File: config.mk
export PLATFORM = ihp-sg13g2
export DESIGN_NAME = data_bank_arbiter
export DESIGN_NICKNAME = d
export VERILOG_FILES = /design/src/rtl/data_bank_arbiter_pkg.sv /design/src/rtl/data_bank_arbiter_rr_pick.sv /design/src/rtl/data_bank_arbiter.sv
export SDC_FILE = /design/constraint.sdc
export NUM_CORES = 1
export LEC_CHECK = 0
export ABC_CLOCK_PERIOD_IN_PS = 2400
export BUFFER_PORTS_ARGS = -buffer_cell sg13g2_buf_2
export CORE_UTILIZATION = 52
export DETAILED_ROUTE_END_ITERATION = 12
export GPL_TIMING_DRIVEN = 1
export PLACE_DENSITY_LB_ADDON = 0.2
export SKIP_CTS_REPAIR_TIMING = 1
export SLEW_MARGIN = 20
export SYNTH_ARGS = -nofsm -noshare
export SYNTH_HDL_FRONTEND = slang
export SYNTH_SLANG_ARGS = --single-unit
File: constraint.sdc
create_clock -name clk -period 2.4 [get_ports clk]
set_clock_uncertainty 0.15 [all_clocks]
set_input_delay 0.48 -clock clk [delete_from_list [all_inputs] [get_ports clk]]
set_output_delay 0.48 -clock clk [all_outputs]
set_load 0.005 [all_outputs]
File: src/rtl/data_bank_arbiter_pkg.sv
// Shared sizing constants, state encoding and small helpers for the data bank arbiter.
package data_bank_arbiter_pkg;

   localparam int NREQ      = 3;
   localparam int DW        = 8;
   localparam int DEPTH     = 4;
   localparam int AW        = $clog2(DEPTH);
   localparam int IW        = $clog2(NREQ);
   localparam int MAX_BURST = 4;
   localparam int CW        = $clog2(MAX_BURST + 1);

   typedef enum logic [0:0] {
      ST_IDLE  = 1'b0,
      ST_OWNED = 1'b1
   } state_t;

   // Requester index to one-hot vector.
   function automatic logic [NREQ-1:0] idx_to_onehot(input logic [IW-1:0] idx);
      logic [NREQ-1:0] oh;
      oh = {NREQ{1'b0}};
      for (int i = 0; i < NREQ; i++) begin
         oh[i] = (idx == IW'(i));
      end
      return oh;
   endfunction

   // One-hot vector to requester index (zero when no bit is set).
   function automatic logic [IW-1:0] onehot_to_idx(input logic [NREQ-1:0] oh);
      logic [IW-1:0] idx;
      idx = {IW{1'b0}};
      for (int i = 0; i < NREQ; i++) begin
         if (oh[i]) begin
            idx = IW'(i);
         end else begin
            idx = idx;
         end
      end
      return idx;
   endfunction

   // Burst counter increment that sticks at MAX_BURST.
   function automatic logic [CW-1:0] sat_inc(input logic [CW-1:0] cnt);
      if (cnt >= CW'(MAX_BURST)) begin
         return CW'(MAX_BURST);
      end else begin
         return cnt + CW'(1);
      end
   endfunction

endpackage

File: src/rtl/data_bank_arbiter_rr_pick.sv
// Round-robin picker: first set request bit searching from last+1 upward, wrapping.
module rr_pick
   import data_bank_arbiter_pkg::*;
(
   input  logic [NREQ-1:0] req,
   input  logic [IW-1:0]   last,
   output logic [NREQ-1:0] pick
);

   logic          found_s;
   logic [IW-1:0] idx_s;

   // Rotate the search origin to last+1 and take the first requester found.
   always_comb begin
      pick    = {NREQ{1'b0}};
      found_s = 1'b0;
      idx_s   = {IW{1'b0}};
      for (int k = 1; k <= NREQ; k++) begin
         idx_s = IW'((int'(last) + k) % NREQ);
         if (!found_s && req[idx_s]) begin
            pick[idx_s] = 1'b1;
            found_s     = 1'b1;
         end else begin
            found_s = found_s;
         end
      end
   end

endmodule

File: src/rtl/data_bank_arbiter.sv
// Shared 8-bit register bank with round-robin, burst-limited access arbitration.
module data_bank_arbiter
   import data_bank_arbiter_pkg::*;
(
   input  logic               clk,
   input  logic               rst,
   input  logic [NREQ-1:0]    req,
   input  logic [NREQ-1:0]    we,
   input  logic [NREQ*AW-1:0] addr,
   input  logic [NREQ*DW-1:0] wdata,
   output logic [NREQ-1:0]    gnt,
   output logic [DW-1:0]      rdata,
   output logic [NREQ-1:0]    rvalid,
   output logic               busy
);

   state_t          state_r;
   logic [IW-1:0]   owner_r;
   logic [CW-1:0]   burst_cnt_r;
   logic [IW-1:0]   last_r;
   logic [DW-1:0]   bank_r [DEPTH];
   logic [DW-1:0]   rdata_r;
   logic [NREQ-1:0] rvalid_r;

   logic [NREQ-1:0] pick_s;
   logic [NREQ-1:0] owner_oh_s;
   logic            other_req_s;
   logic            keep_s;
   logic [NREQ-1:0] gnt_s;
   logic [IW-1:0]   gnt_idx_s;
   logic            any_gnt_s;
   logic            sel_we_s;
   logic [AW-1:0]   sel_addr_s;
   logic [DW-1:0]   sel_wdata_s;

   rr_pick u_pick (
      .req  (req),
      .last (last_r),
      .pick (pick_s)
   );

   // Grant: the current owner keeps the bank until it drops req or exceeds its burst while others wait.
   always_comb begin
      owner_oh_s  = idx_to_onehot(owner_r);
      other_req_s = |(req & ~owner_oh_s);
      keep_s      = (state_r == ST_OWNED) && req[owner_r] &&
                    ((burst_cnt_r < CW'(MAX_BURST)) || !other_req_s);
      if (rst) begin
         gnt_s = {NREQ{1'b0}};
      end else if (keep_s) begin
         gnt_s = owner_oh_s;
      end else begin
         gnt_s = pick_s;
      end
      gnt_idx_s = onehot_to_idx(gnt_s);
      any_gnt_s = |gnt_s;
   end

   // Route the granted requester's command fields to the bank.
   always_comb begin
      sel_we_s    = 1'b0;
      sel_addr_s  = {AW{1'b0}};
      sel_wdata_s = {DW{1'b0}};
      for (int i = 0; i < NREQ; i++) begin
         if (gnt_s[i]) begin
            sel_we_s    = we[i];
            sel_addr_s  = addr[i*AW +: AW];
            sel_wdata_s = wdata[i*DW +: DW];
         end else begin
            sel_we_s = sel_we_s;
         end
      end
   end

   // Ownership state, burst counting and round-robin pointer.
   always_ff @(posedge clk) begin
      if (rst) begin
         state_r     <= ST_IDLE;
         owner_r     <= {IW{1'b0}};
         burst_cnt_r <= {CW{1'b0}};
         last_r      <= IW'(NREQ - 1);
      end else if (any_gnt_s) begin
         last_r  <= gnt_idx_s;
         state_r <= ST_OWNED;
         if (gnt_idx_s == owner_r) begin
            burst_cnt_r <= sat_inc(burst_cnt_r);
         end else begin
            owner_r     <= gnt_idx_s;
            burst_cnt_r <= CW'(1);
         end
      end else begin
         state_r     <= ST_IDLE;
         burst_cnt_r <= {CW{1'b0}};
      end
   end

   // Bank storage and registered read port; reset wins over the access of that cycle.
   always_ff @(posedge clk) begin
      if (rst) begin
         for (int k = 0; k < DEPTH; k++) begin
            bank_r[k] <= {DW{1'b0}};
         end
         rdata_r  <= {DW{1'b0}};
         rvalid_r <= {NREQ{1'b0}};
      end else if (any_gnt_s && sel_we_s) begin
         bank_r[sel_addr_s] <= sel_wdata_s;
         rvalid_r           <= {NREQ{1'b0}};
      end else if (any_gnt_s) begin
         rdata_r  <= bank_r[sel_addr_s];
         rvalid_r <= gnt_s;
      end else begin
         rvalid_r <= {NREQ{1'b0}};
      end
   end

   assign gnt    = gnt_s;
   assign rdata  = rdata_r;
   assign rvalid = rvalid_r;
   assign busy   = (state_r == ST_OWNED);

endmodule

# After elaboration in Yosys (flattened, before gate mapping)
# Memories as Yosys holds them, arrays and structs flattened. A register that Yosys moved wholly into a read port is not among the register bits.
# Cells that the tools add are included.
# totals
ff_bits,11
mem_bits_rw,32
inputBits,38
mem_count,1
# classes
n_addsub,4
div,3
n_lt_le_gt_ge,9
n_eq_ne,3
n_mux,43
n_bitwise,7
reduce_logical,22
# mem_list
name,words,word_bits,rd,rd_ports_with_merged_regs,wr,line,text
bank_r,4,8,1,1,4,data_bank_arbiter.sv:21,logic [DW-1:0] bank_r [DEPTH];
# op_table
operator,count
"32-bit by 3-bit remainder unit with 32-bit output, second input constant",3
8-bit 2-to-1 mux,4
1-bit 2-to-1 mux,21
3-bit 2-to-1 mux,6
"2-bit by 3-bit < comparator with 1-bit output, second input constant",4
3-bit OR reduction,4
2-bit 2-to-1 mux,5
1-bit binary-select mux with 2-bit select,4
1-bit logical AND,8
8-bit OR reduction,1
"2-bit by 2-bit adder with 3-bit output, second input constant",2
1-bit demux with 2-bit select,3
"2-bit by 1-bit greater-or-equal comparator with 1-bit output, second input constant",3
3-bit bitwise OR,2
2-bit AND reduction,2
4-bit OR reduction,1
"2-bit by 1-bit adder with 3-bit output, second input constant",1
"3-bit by 1-bit adder with 3-bit output, second input constant",1
3-bit bitwise AND,1
"3-bit greater-or-equal comparator, second input constant",1
1-bit logical NOT,3
"3-bit < comparator, second input constant",1
1-bit NOT,3
3-bit NOT,1
6 further kinds,6

# Depth between registers and ports, before layout
# logic_depth
depth_word,22
depth_mapped,11
mapped_depth_nobuf,8

# By module
# From an unflattened synthesis, not the netlist that was laid out.
# hier_totals
cells_unflattened,301
hier_area_um2,5439.2
# by_module_without_submodules
mod,n_inst,cells_each,area_each_um2,seq_area_each_um2
data_bank_arbiter,1,288,5328.5,2498.4
rr_pick,1,13,110.7,0.0

# Least setup slack after synthesis
# Ideal clock, no wire load.
# synth_path
kind,input -> register
startpoint,input req[0]
endpoint,memory bank_r[0][0]
arrival_ns,1.787
required_ns,2.128
setup_slack_ns,0.341
cell_stages,9
cell_sequence,mux2_1 > a22oi_1 > nor2b_2 > nand4_1 > a21oi_2 > a221oi_1 > buf_4 > nor3_2 > mux2_1
# synth_rtl
item,line,text
"start, declared",data_bank_arbiter.sv:7,"input logic [NREQ-1:0] req,"
"end, declared",data_bank_arbiter.sv:21,

# Worst setup path after layout
# layout_path
startpoint,input req[2]
endpoint,output gnt[0]
# layout_between
elab_chain_cells,11
elab_cells_between_ends,27
# layout_rtl
item,line,text
1-bit binary-select mux with 2-bit select,data_bank_arbiter_rr_pick.sv:20,if (!found_s && req[idx_s]) begin
1-bit 2-to-1 mux (not written as such),data_bank_arbiter_rr_pick.sv:20,
1-bit 2-to-1 mux,data_bank_arbiter_rr_pick.sv:20,
1-bit logical NOT,data_bank_arbiter_rr_pick.sv:20,
1-bit logical AND,data_bank_arbiter_rr_pick.sv:20,
1-bit 2-to-1 mux,data_bank_arbiter_rr_pick.sv:20,
1-bit logical NOT,data_bank_arbiter_rr_pick.sv:20,
1-bit logical AND,data_bank_arbiter_rr_pick.sv:20,
3-bit 2-to-1 mux,data_bank_arbiter_rr_pick.sv:20,
3-bit 2-to-1 mux (*),data_bank_arbiter.sv:50,end else if (keep_s) begin
3-bit 2-to-1 mux (*),data_bank_arbiter.sv:48,if (rst) begin
"end, declared",data_bank_arbiter.sv:11,"output logic [NREQ-1:0] gnt,"
# Mark *: on every way between the ends. The rest lies on a longest branch, timed or not. The select of a mux whose other input is x is not followed.

==> summary.md <==
| Metric | Value |
|---|---|
| Diode count | `0` |
| Terminus of the critical flop-to-flop path | `rdata[6]` |
| Vias in the first global route | `2,399` |
| Row count | `25` |
| Peak VDD IR | `0.00585 V` |
| Clk pin slew, worst setup/hold paths | `about 0.05 ns` |
| Worst skew pair latency | `0.24 ns` |
| Remaining antenna violation count after routing | `0` |
| Port bufs | `52` |
| RSZ-0062 raised after global routing | `false` |
| Dpl cell area | `0.00605 mm²` |
| Unique masters post-synth | `28` |
| Tmin final | `about 2.1 ns` |
| Crit-path max FO | `7` |
| Via density | `approximately 5.5` |
| Leak | `0.228 µW` |
| DR vias | `2,142` |
| Initial antenna violation count | `0` |
| Yosys Warn Count | `1` |
| CTS tree | `done` |
| Status | `complete, no violations` |
| FF-to-FF Start | `owner_r[0]` |
| TritonCTS Buffers | `9` |
| Die area | `around 0.018 mm²` |
| Pwr/cell area | `between 300 and 400 mW/mm²` |
| Routed wire per std cell | `23.9 µm` |
| Worst hold path class | `flop to flop` |
| Cell area after layout | `0.00621 mm²` |
| Sink Count | `51` |
| Synth top area share | `around 50%` |
| Final slew viol count | `0` |
| Hold_sp | `burst_cnt_r[1]` |
| Most frequent cell after synthesis | `dfrbpq_1` |
| Drt drc | `0` |
| CP endpoint kind | `primary output` |
| Layout cell share with drive strength beyond 1 | `around a fifth` |
| Detail Placement HPWL | `7580 µm` |
| # Max-Cap Violations | `0` |
| Synthesis-stage register bit count | `51` |
| Die width | `approximately 130 µm` |
| Critical Path RT | `1.77 ns` |
| Clock buffer depth | `2` |
| Area contributors post-synth | `dfrbpq_1, mux2_1, nor2b_1, mux4_1, nand2_1` |
| Sequential share of the synthesized area | `48.7%` |
| Initial core utilization | `between 50% and 60%` |
| R2R cell count | `9` |
| Final period util | `88.1%` |
| # IOs | `53` |
| Worst Tran Pin Value | `0.307 ns` |
| # setup viols final | `0` |
| Mean Syn Cell Area | `between 15 and 20 µm²` |
| Synth Instances | `between 200 and 300` |
| WS Path Type | `input pin to primary output` |
| Post-Route WL | `9410 µm` |
| Nets | `428` |
| Ys flop type | `dfrbpq_1` |
| Crit path DAT | `1.48 ns` |
| Post-synth top area cell | `dfrbpq_1` |
| Layout Area Growth over Synthesis | `21.1%` |
| Pre-antenna DRT Iters | `4` |
| Hold violation total from the final report | `0` |
| Die height | `134 µm` |
| Peak Freq | `473 MHz` |
| Setup slack, reg-to-reg | `0.34 ns` |
| H-tree Lvls | `3` |
| Worst Hold Depth | `2` |
| TAP cells | `0` |
| Top post-synthesis cells by count | `dfrbpq_1, nor2b_1, mux2_1, nand2_1` |
| Sum Neg Setup Slack | `0 ns` |
| Total track usage | `under 10%` |
| Post-Syn Area | `about 0.0051 mm²` |
| Slew HR | `87.8%` |
| Grt total ovfl | `0` |
| Critical Path Source Type | `input pin` |
| WHS Endpoint | `burst_cnt_r[1]` |
| First-pass GRT wire length | `about 15,000 µm` |
| Root buf cell | `buf_4` |
| GPL Wtd Cong | `0.546` |
| DRT iter0 DRCs | `108` |
| Pins over their fanout limit | `0` |
| Largest net degree at the start of global routing | `9` |
| Core Region | `slightly above 0.009 mm²` |
==> worst max path at each step <==
| stage | from | to | slack [ns] | depth (start not counted) |
|---|---|---|---|---|
| finish | req[2] | gnt[0] | 0.29 | 8 |
| global route | owner_r[0] | gnt[0] | 0.15 | 7 |
| CTS | req[2] | gnt[0] | 0.28 | 8 |
| detailed placement | req[1] | rdata[2] | 0.07 | 10 |
| global placement | req[1] | rdata[3] | 0.12 | 10 |
| floorplan | req[0] | bank_r[0][0] | 0.34 | 9 |
==> kinds of logic after synthesis <==
family | count (synthesis) | share of synthesized area [%]
simple gates | 106 | 18.8
mux | 51 | 21.2
flops | 51 | 48.7
compound gates | 34 | 7.39
buf+inv | 18 | 2.94
xor+xnor | 3 | 0.850
other cells | 1 | 0.142
==> where the power goes <==
group	internal [µW]	switching, µW
Clock	145	189
Sequential	1250	32.7
Combinational	271	217
Total	1670	438
==> flip-flops by register name, indices dropped and copies added, names as in the netlist <==
name and flops:
bank_r 32, rdata 8, burst_cnt_r 3, rvalid 3
last_r 2, owner_r 2, busy 1
==> cell type report <==
class	instances	area (µm²)
multi-input cells	194	2470
inverters	4	21.8
clock buffers	9	131
fillers	457	3140
flip-flops and latches	51	2500
tie cells	51	370
clock inverters	5	27.2
repair buffers	79	688
==> layout by cell type, fill, tap and decap left out <==
cell type,Yosys,routed
a21o_1,11,11
a21oi_1,7,7
a21oi_2,1,1
a221oi_1,1,1
a22oi_1,11,11
and2_1,4,4
and3_1,2,2
buf_1,10,19
buf_2,2,59
buf_4,1,10
dfrbpq_1,51,51
inv_1,4,9
mux2_1,43,43
mux4_1,8,8
nand2_1,20,20
nand2b_1,10,10
nand3_1,6,6
nand4_1,2,2
nor2_1,6,6
nor2b_1,45,45
nor2b_2,2,2
nor3_1,3,3
nor3_2,4,4
o21ai_1,3,3
or2_1,2,2
tiehi,1,51
xnor2_1,3,3
==> critical path, cell delays in order <==
cell and delay (ns):
buf_2 0.08, inv_1 0.04, o21ai_1 0.09, nand3_1 0.22
a21o_1 0.17, a21oi_1 0.15, buf_2 0.15, buf_2 0.10
==> metal layers <==
metal	track usage [%]	routed length, µm	vias to the layer above
Metal3	11.9	4040	28
Metal5	0	5	-
Metal1	-	-	1175
Metal4	0.469	323	2
Metal2	18.9	5040	937
==> stage by stage <==
step / hold slack, ns / utilization, % / setup WS (ns) / total power (µW) / std cells
global route: 0.194 / 66.4 / 0.149 / 2200 / 393
detailed placement: 0.159 / 64.7 / 0.0663 / 1790 / 379
global placement: 0.154 / 64.7 / 0.125 / 1780 / 379
CTS: 0.176 / 66.4 / 0.281 / 2120 / 393
finish: 0.175 / 66.4 / 0.286 / 2110 / 393
floorplan: 0.111 / - / 0.341 / 1670 / 314
Note: power is estimated with default switching activity, not from simulation.
